--- src/rtl/bits_eq_lock_monitor.sv ---
// Registered equality monitor: tracks runs of I0==I1 samples, drives a
// SEARCH/LOCKED state machine and saturating match/mismatch statistics.
module bits_eq_lock_monitor #(
   parameter int WIDTH        = 3,
   parameter int LOCK_COUNT   = 4,
   parameter int UNLOCK_COUNT = 2,
   parameter int CNT_WIDTH    = 8
) (
   input  logic                 CLK,
   input  logic                 RESET,
   input  logic [WIDTH-1:0]     I0,
   input  logic [WIDTH-1:0]     I1,
   input  logic                 valid,
   input  logic                 clear,
   output logic                 O,
   output logic                 O_valid,
   output logic                 locked,
   output logic                 lock_event,
   output logic                 unlock_event,
   output logic [CNT_WIDTH-1:0] match_count,
   output logic [CNT_WIDTH-1:0] mismatch_count
);

   localparam int RUN_MAX = (LOCK_COUNT > UNLOCK_COUNT) ? LOCK_COUNT : UNLOCK_COUNT;
   localparam int RUN_W   = $clog2(RUN_MAX + 1);

   localparam logic [RUN_W-1:0]     LOCK_TGT   = RUN_W'(LOCK_COUNT);
   localparam logic [RUN_W-1:0]     UNLOCK_TGT = RUN_W'(UNLOCK_COUNT);
   localparam logic [CNT_WIDTH-1:0] CNT_MAX    = '1;

   typedef enum logic {
      SEARCH = 1'b0,
      LOCKED = 1'b1
   } state_t;

   state_t           state;
   logic [RUN_W-1:0] run;
   logic [RUN_W-1:0] run_inc;
   logic             eq;

   assign eq      = (I0 == I1);
   assign run_inc = run + 1'b1;
   // state is a flop, so locked carries no combinational path from the inputs
   assign locked  = (state == LOCKED);

   // NOTE: all state here is sequential, so every assignment below is
   // non-blocking; blocking writes would make the update order observable.
   always_ff @(posedge CLK) begin
      if (RESET) begin
         state          <= SEARCH;
         run            <= '0;
         O              <= 1'b0;
         O_valid        <= 1'b0;
         lock_event     <= 1'b0;
         unlock_event   <= 1'b0;
         match_count    <= '0;
         mismatch_count <= '0;
      end else begin
         O_valid      <= 1'b0;
         lock_event   <= 1'b0;
         unlock_event <= 1'b0;
         if (clear) begin
            // O deliberately keeps the last accepted result across a clear
            state          <= SEARCH;
            run            <= '0;
            match_count    <= '0;
            mismatch_count <= '0;
         end else if (valid) begin
            O       <= eq;
            O_valid <= 1'b1;
            if (eq) begin
               if (match_count != CNT_MAX) match_count <= match_count + 1'b1;
            end else begin
               if (mismatch_count != CNT_MAX) mismatch_count <= mismatch_count + 1'b1;
            end
            // run counts matches while searching and mismatches while locked
            case (state)
               SEARCH: begin
                  if (!eq) begin
                     run <= '0;
                  end else if (run_inc == LOCK_TGT) begin
                     state      <= LOCKED;
                     run        <= '0;
                     lock_event <= 1'b1;
                  end else begin
                     run <= run_inc;
                  end
               end
               LOCKED: begin
                  if (eq) begin
                     run <= '0;
                  end else if (run_inc == UNLOCK_TGT) begin
                     state        <= SEARCH;
                     run          <= '0;
                     unlock_event <= 1'b1;
                  end else begin
                     run <= run_inc;
                  end
               end
            endcase
         end
      end
   end

endmodule

--- config.mk ---
export PLATFORM = ihp-sg13g2
export DESIGN_NAME = bits_eq_lock_monitor
export DESIGN_NICKNAME = d
export VERILOG_FILES = /design/src/rtl/bits_eq_lock_monitor.sv
export SDC_FILE = /design/constraint.sdc
export NUM_CORES = 1
export LEC_CHECK = 0
export ABC_CLOCK_PERIOD_IN_PS = 2490
export BUFFER_PORTS_ARGS = -buffer_cell sg13g2_buf_2
export CAP_MARGIN = 0
export CORE_MARGIN = 35
export CORE_UTILIZATION = 58
export DETAILED_ROUTE_END_ITERATION = 16
export PLACE_DENSITY = 0.94
export SYNTH_ARGS = -nofsm -noshare
export SYNTH_HDL_FRONTEND = slang
export SYNTH_SLANG_ARGS = --single-unit
--- constraint.sdc ---
create_clock -name CLK -period 2.49 [get_ports CLK]
set_clock_uncertainty 0.2 [all_clocks]
set_input_delay 0.249 -clock CLK [delete_from_list [all_inputs] [get_ports CLK]]
set_output_delay 0.249 -clock CLK [all_outputs]
set_load 0.01 [all_outputs]
==> results_dict.tcl, run 1 <==
set metrics [dict create \
    max_freq_ghz 0.725 \
    dpl_worst_slack_ns 0.969 \
    worst_slew_pin_slew_ns 0.393 \
    drv_cap 0 \
    grt_util_all_layers 0.0348 \
    die_w_um 133 \
    clockPowerShare 0.170 \
    drt-total-wl_um 4610 \
    multi_input_area_um2 1030 \
    drv_slew 0 \
    diodes 0 \
    yosysUniqueCellTypes 29 \
    p_comb_frac 0.053 \
    netlist_instances 143 \
    cts_setup_buffers 0 \
    start_kind "primary input" \
    layout_common_cells "buf_2 (35), dfrbpq_1 (24), tiehi (24)" \
    grt_overflow 0 \
    final_common_cell "buf_2" \
    grt_antenna_before_repair 0 \
    crit_fanout 8 \
    seq_area_um2 1180 \
    nets 211 \
    io_pins 31 \
    syn2layout_area_growth_pct 19.8 \
    drive_gt1_frac 0.196 \
    clockRootBuffer "buf_2" \
    wl_per_cell_um 23.2 \
    p_sw_mw 0.0966 \
    fin_crit_ns 1.38 \
    synth-seq-cells 24 \
    seq_area_frac_synth 0.506 \
    numPortBuffers 30 \
    p_per_area_nw_per_um2 241 \
    initial_core_util 0.611 \
    report.final.setup_viol 0 \
    drt_iter0_drc 126 \
    finalSetupTns_ns 0 \
    rsz0062_at_grt "false" \
    vias 1127 \
    relSlewSlack 0.843 \
    syn-cell-area_um2 2320 \
    leakage_nw 74.0 \
    drv_fanout 0 \
    cts_resized 0 \
    end_kind "flip-flop" \
    place.gp.congestion 0.504 \
    arrival_ns 1.25 \
    timing.final.ws_setup_ns 1.11 \
    grt_start_max_net_pins 9 \
    clkLatencyLatePin_ns 0.19 \
    ant_nets 0 \
    drt_first_pass_iters 4 \
    seq_power_share 0.778 \
    clk_pin_slew_ns 0.07 \
    vias_per_cell 5.66 \
    ys_warn_count 1 \
    tritoncts "built" \
    power.internal_mw 0.574 \
    hold_violations 0 \
    grt_pass1_vias 1072 \
    hpwlAfterDp_um 3910 \
    fillers 185 \
    cts_made_buffers 5 \
    die_h_um 133 \
    ir_drop_v 0.00164 \
    status "finished, final reports clean" \
    core.rowCount 16 \
    grt_pass1_wl_um 6980 \
    h-tree-depth 2 \
    syn_avg_cell_area_um2 16.2 \
    core-area_um2 3800 \
    cts.path.max_buffers 2 \
    die_area_um2 17800 \
    drc 0 \
    required_ns 2.36 \
    critPathKind "in -> reg" \
    well_tap_count 0 \
    clock-sinks 24 \
    sw_frac_of_total 0.144 \
    fin_crit_sh 0.554 \
    min_path_type "in -> reg" \
]
## cells in the mapped netlist (all sizes together)
cell type  count  area share
dfrbpq        24        0.51
nor2          19       0.061
xnor2         11       0.069
a21oi         10       0.039
nand2         10       0.031
nor3           8       0.031
buf            7       0.030
inv            7       0.016
nand4          7       0.033
and2           6       0.023
nand3          5       0.020
nor2b          4       0.016
o21ai          4       0.016
or2            4       0.016
and4           3       0.020
nand2b         3       0.012
a22oi          2      0.0093
nand3b         2       0.011
nor4           2       0.014
xor2           2       0.013
a21o           1      0.0055
a221oi         1      0.0063
tiehi          1      0.0031
## metrics by stage
step	hold WS (ns)	instance area (µm²)	cells	power (mW)	utilization
after floorplan	0.0917	2490	166	0.556	-
after global placement	0.107	2720	193	0.564	0.716
after detailed placement	0.117	2720	193	0.565	0.716
after CTS	0.0605	2780	199	0.673	0.732
after global routing	0.0570	2780	199	0.686	0.732
final	0.0670	2780	199	0.670	0.732
## what timing repair did
action                     CTS  global route
setup endpoints to repair    0             0
hold buffers                 1             0
hold endpoints to repair     1             0
## layer usage
| metal | GRT usage | up-vias | routed length (µm) |
|---|---|---|---|
| Metal1 | - | 593 | - |
| Metal3 | 0.0500 | 53 | 1780 |
| Metal5 | 0 | - | 0 |
| Metal4 | 0 | 0 | 256 |
| Metal2 | 0.0939 | 481 | 2580 |
## worst paths after layout
check | from | to | slack (ns) | depth (start not counted)
hold reg to reg | mismatch_count[6] | mismatch_count[6] | 0.14 | 2
hold / removal | valid | run[0] | 0.07 | 3
setup reg to reg | mismatch_count[3] | mismatch_count[1] | 1.21 | 5
setup / recovery | RESET | mismatch_count[6] | 1.11 | 6
## power groups by stage
stage          sequential, mW  combinational [mW]  clock, mW
2_1_floorplan           0.532              0.0245          0
3_3_place_gp            0.531              0.0324          0
3_5_place_dp            0.532              0.0337          0
4_1_cts                 0.521              0.0348      0.117
5_1_grt                 0.520              0.0389      0.127
6_report                0.521              0.0353      0.114
## kinds of logic after synthesis
family	synth area share
flops	0.506
buf+inv	0.0461
other cells	0.00313
simple gates	0.288
compound gates	0.0758
xor+xnor	0.0813
## worst max-delay path: stages
cell,delay [ns]
dlygate4sd3_1,0.36
buf_2,0.08
or2_1,0.18
buf_1,0.18
a21oi_1,0.10
nor2b_1,0.11
## registers in the layout (all words and copies together), names as in the netlist
name / count
O_valid: 1
lock_event: 1
match_count: 8
run: 3
unlock_event: 1
locked: 1
O: 1
mismatch_count: 8
## final cells by class
| cell class | instances | area share |
|---|---|---|
| sequential | 24 | 0.422 |
| multi-input combinational | 104 | 0.371 |
| timing repair buffer | 35 | 0.114 |
| tie | 24 | 0.0626 |
| clock buffer | 5 | 0.0163 |
| inverter | 7 | 0.0137 |
Note: power is estimated with default switching activity, not from simulation.
==> run 2: changes to the inputs <==
--- a/config.mk
+++ b/config.mk
@@ -5,13 +5,13 @@
 export SDC_FILE = /design/constraint.sdc
 export NUM_CORES = 1
 export LEC_CHECK = 0
-export ABC_CLOCK_PERIOD_IN_PS = 2490
+export ABC_CLOCK_PERIOD_IN_PS = 1300
 export BUFFER_PORTS_ARGS = -buffer_cell sg13g2_buf_2
 export CAP_MARGIN = 0
 export CORE_MARGIN = 35
-export CORE_UTILIZATION = 58
+export CORE_UTILIZATION = 54
 export DETAILED_ROUTE_END_ITERATION = 16
-export PLACE_DENSITY = 0.94
+export PLACE_DENSITY = 0.89
 export SYNTH_ARGS = -nofsm -noshare
 export SYNTH_HDL_FRONTEND = slang
 export SYNTH_SLANG_ARGS = --single-unit
==> constraint.sdc (replaced) <==
create_clock -name CLK -period 1.3 [get_ports CLK]
set_clock_uncertainty 0.2 [all_clocks]
set_input_delay 0.13 -clock CLK [delete_from_list [all_inputs] [get_ports CLK]]
set_output_delay 0.13 -clock CLK [all_outputs]
set_load 0.01 [all_outputs]
==> results_dict.tcl, run 2 (synthesis gave the netlist of run 1 again) <==
set metrics [dict create \
    cpMostUsedCell "buf_2" \
    cts.path.max_buffers 2 \
    r2r_start "mismatch_count[3]" \
    place.gp.congestion 0.558 \
    grt_util_all_layers 0.0353 \
    leakage_nw 83.7 \
    diodes 0 \
    drive_gt1_frac 0.194 \
    layout_common_cells "buf_2 (36), dfrbpq_1 (24), tiehi (24)" \
    min_path_type "in -> reg" \
    report.final.setup_viol 0 \
    hold_end "O" \
    r2r_slack_ns 0.10 \
    vias_per_cell 5.55 \
    fin_crit_sh 0.949 \
    final_common_cell "buf_2" \
    start_kind "primary input" \
    well_tap_count 0 \
    grt_pass1_vias 1114 \
    hpwlAfterDp_um 3890 \
    grt_pass1_wl_um 7010 \
    clk_pin_slew_ns 0.06 \
    grt_start_max_net_pins 9 \
    cp_cell_sequence "dlygate4sd3_1, buf_2, or2_1, buf_2, buf_1, nor2_1" \
    wl_metal4_um 105 \
    rsz0062_at_grt "false" \
    critPathKind "in -> reg" \
    ir_drop_v 0.00373 \
    timing.final.ws_setup_ns 0.0668 \
    end_kind "flip-flop" \
    max_freq_ghz 0.811 \
    grt_antenna_before_repair 0 \
    finalSetupTns_ns 0 \
    hold_violations 0 \
    drt-total-wl_um 4760 \
    drv_cap 0 \
    cts_resized 0 \
    dr_wl_metal3_um 2280 \
    drt_first_pass_iters 4 \
    clockRootBuffer "buf_2" \
    drt_iter0_drc 77 \
    crit_fanout 7 \
    rr_endpoint "mismatch_count[4]" \
    power_mw 1.30 \
    nets 218 \
    max_stage_delay_ns 0.36 \
    clkLatencyLatePin_ns 0.20 \
    cts_made_buffers 5 \
    hold_path_depth 4 \
    grt_overflow 0 \
    final_core_util 0.723 \
    arrival_ns 1.11 \
    vias 1143 \
    core.rowCount 16 \
    die_w_um 136 \
    drc 0 \
    status "finished, final reports clean" \
    initial_core_util 0.588 \
    hp-start "valid" \
    required_ns 1.18 \
    io_pins 31 \
    cts_setup_buffers 0 \
    ctsHoldBuffers 3 \
    fin_crit_ns 1.23 \
    h-tree-depth 2 \
    r2r_cells 6 \
    relSlewSlack 0.920 \
    numPortBuffers 30 \
    slowest_stage "dlygate4sd3_1" \
    core-area_um2 3950 \
    drv_fanout 0 \
    drv_slew 0 \
    ant_nets 0 \
    tritoncts "built" \
    reg_top3 "match_count: 8 flops, mismatch_count: 8 flops, run: 3 flops" \
    worst_slew_pin_slew_ns 0.200 \
    route.layer.metal2.wl_um 2370 \
    dpl_worst_slack_ns -0.0243 \
    p_per_area_nw_per_um2 454 \
    syn2layout_area_growth_pct 22.9 \
    wl_per_cell_um 23.1 \
    die_h_um 136 \
    die_area_um2 18400 \
    clock-sinks 24 \
]
run 2: final cells by class:
| class | count | area [µm²] |
|---|---|---|
| sequential | 24 | 1180 |
| fill | 176 | 1090 |
| multi-input combinational | 104 | 1030 |
| timing repair buffer | 42 | 388 |
| tie | 24 | 174 |
| clock buffer | 5 | 45.4 |
| inverter | 7 | 38.1 |
run 2: stage by stage:
step / hold slack (ns) / instances / cell area, µm²
3_5_place_dp: 0.0514 / 198 / 2760
6_report: 0.0240 / 206 / 2850
2_1_floorplan: -0.0172 / 166 / 2490
5_1_grt: 0.0215 / 206 / 2850
4_1_cts: 0.0185 / 206 / 2850
3_3_place_gp: 0.0503 / 198 / 2760
run 2: power breakdown:
part / internal [mW] / switching, mW
clock: 0.0770 / 0.145
combinational: 0.0317 / 0.0444
sequential: 0.996 / 0.00286
total: 1.10 / 0.192
run 2: worst max path at each step:
stage / startpoint / endpoint / slack [ns] / cells past startpoint
floorplan: mismatch_count[3] / mismatch_count[1] / 0.15 / 5
global placement: I0[2] / mismatch_count[5] / 0.08 / 6
detailed placement: I0[2] / run[2] / -0.02 / 7
CTS: clear / mismatch_count[1] / 0.06 / 6
global route: mismatch_count[3] / mismatch_count[4] / 0.002 / 6
finish: clear / mismatch_count[1] / 0.07 / 6
run 2: critical path: cells and delay by family:
family / cells / cell delay, ns
buffers and inverters: 4 / 0.73
and+or+nand+nor: 2 / 0.25
run 2: routing by layer:
| layer | up-vias | global-route usage | share of wire |
|---|---|---|---|
| Metal3 | 33 | 0.0620 | 0.48 |
| Metal1 | 605 | - | - |
| Metal4 | 0 | 0 | 0.022 |
| Metal5 | - | 0 | 0 |
| Metal2 | 505 | 0.0812 | 0.50 |
==> run 3: changes to the inputs <==
--- a/config.mk
+++ b/config.mk
@@ -11,6 +11,7 @@
 export CORE_MARGIN = 35
 export CORE_UTILIZATION = 54
 export DETAILED_ROUTE_END_ITERATION = 16
+export MAX_ROUTING_LAYER = Metal4
 export PLACE_DENSITY = 0.89
 export SYNTH_ARGS = -nofsm -noshare
 export SYNTH_HDL_FRONTEND = slang
==> results_dict.tcl, run 3 (synthesis gave the netlist of run 1 again) <==
set metrics [dict create \
    drv_fanout 0 \
    syn2layout_area_growth_pct 22.9 \
    p_sw_mw 0.196 \
    crit_fanout 7 \
    nets 218 \
    critPathKind "in -> reg" \
    multi_input_area_um2 1030 \
    wl_per_cell_um 23.2 \
    die_h_um 136 \
    drt_first_pass_iters 4 \
    fin_crit_ns 1.22 \
    io_pins 31 \
    holdWs_ns 0.0237 \
    grt_util_all_layers 0.0488 \
    clock-sinks 24 \
    relSlewSlack 0.917 \
    p_per_area_nw_per_um2 456 \
    clkLatencyLatePin_ns 0.21 \
    p_comb_frac 0.059 \
    leakage_nw 83.7 \
    final_core_util 0.723 \
    grt_antenna_before_repair 0 \
    drv_slew 0 \
    grt_start_max_net_pins 9 \
    finalSetupTns_ns 0 \
    fillers 176 \
    die_w_um 136 \
    ctsHoldBuffers 3 \
    cts_resized 0 \
    report.final.setup_viol 0 \
    clk_pin_slew_ns 0.07 \
    place.gp.congestion 0.696 \
    layout_common_cells "buf_2 (36), dfrbpq_1 (24), tiehi (24)" \
    cts_made_buffers 5 \
    power.internal_mw 1.10 \
    tritoncts "built" \
    cts_setup_buffers 0 \
    vias_per_cell 5.51 \
    drc 0 \
    sw_frac_of_total 0.151 \
    clockRootBuffer "buf_2" \
    numPortBuffers 30 \
    required_ns 1.18 \
    drt-total-wl_um 4770 \
    worst_slew_pin_slew_ns 0.207 \
    grt_pass1_wl_um 7010 \
    min_path_type "in -> reg" \
    reg_top3 "match_count: 8 flops, mismatch_count: 8 flops, run: 3 flops" \
    fin_cells 206 \
    arrival_ns 1.11 \
    h-tree-depth 2 \
    die_area_um2 18400 \
    fin_crit_sh 0.941 \
    diodes 0 \
    grt_pass1_vias 1120 \
    hpwlAfterDp_um 3890 \
    dp_cells 198 \
    hold_violations 0 \
    core.rowCount 16 \
    clockPowerShare 0.173 \
    cts.path.max_buffers 2 \
    max_freq_ghz 0.817 \
    grt_overflow 0 \
    ant_nets 0 \
    drv_cap 0 \
    drt_iter0_drc 85 \
    status "finished, final reports clean" \
    seq_power_share 0.768 \
    rsz0062_at_grt "false" \
    end_kind "flip-flop" \
    drive_gt1_frac 0.194 \
    core-area_um2 3950 \
    power_mw 1.30 \
    initial_core_util 0.588 \
    vias 1135 \
    ir_drop_v 0.00373 \
    seq_area_um2 1180 \
    start_kind "primary input" \
    well_tap_count 0 \
    final_common_cell "buf_2" \
]
## run 3: cell counts in the layout (fill, tap and decap cells not counted)
No cell type changed its count.
## run 3: worst paths after layout
| check | startpoint | end | slack [ns] | cells past startpoint |
|---|---|---|---|---|
| setup / recovery | clear | mismatch_count[1] | 0.08 | 6 |
| setup reg to reg | mismatch_count[3] | mismatch_count[4] | 0.09 | 6 |
| hold / removal | valid | O | 0.02 | 4 |
| hold reg to reg | match_count[7] | match_count[7] | 0.14 | 2 |
## run 3: layout make-up
type | count | share of cell area
flip-flops and latches | 24 | 0.412
multi-input cells | 104 | 0.362
repair buffers | 42 | 0.136
tie cells | 24 | 0.0610
clock buffers | 5 | 0.0159
inverters | 7 | 0.0134
## run 3: metrics by stage
step	cell area [µm²]	setup WS (ns)
finish	2850	0.0761
global route	2850	0.00205
CTS	2850	0.0635
detailed placement	2760	-0.0243
global placement	2760	0.0792
floorplan	2490	0.150
## run 3: power groups by stage
stage	registers [mW]	clock network (mW)	logic, mW
floorplan	1.02	0	0.0470
global placement	1.02	0	0.0657
detailed placement	1.02	0	0.0690
CTS	0.998	0.230	0.0751
global route	0.996	0.255	0.0842
finish	0.998	0.226	0.0765
## run 3: worst max-delay path, cell delays in order
cell	delay [ns]
dlygate4sd3_1	0.36
buf_2	0.08
or2_1	0.16
buf_2	0.14
buf_1	0.15
nor2_1	0.09
## run 3: metal layers
metal,wire [µm],GRT usage
Metal5,0,-
Metal4,93,0
Metal3,2280,0.0620
Metal2,2400,0.0809
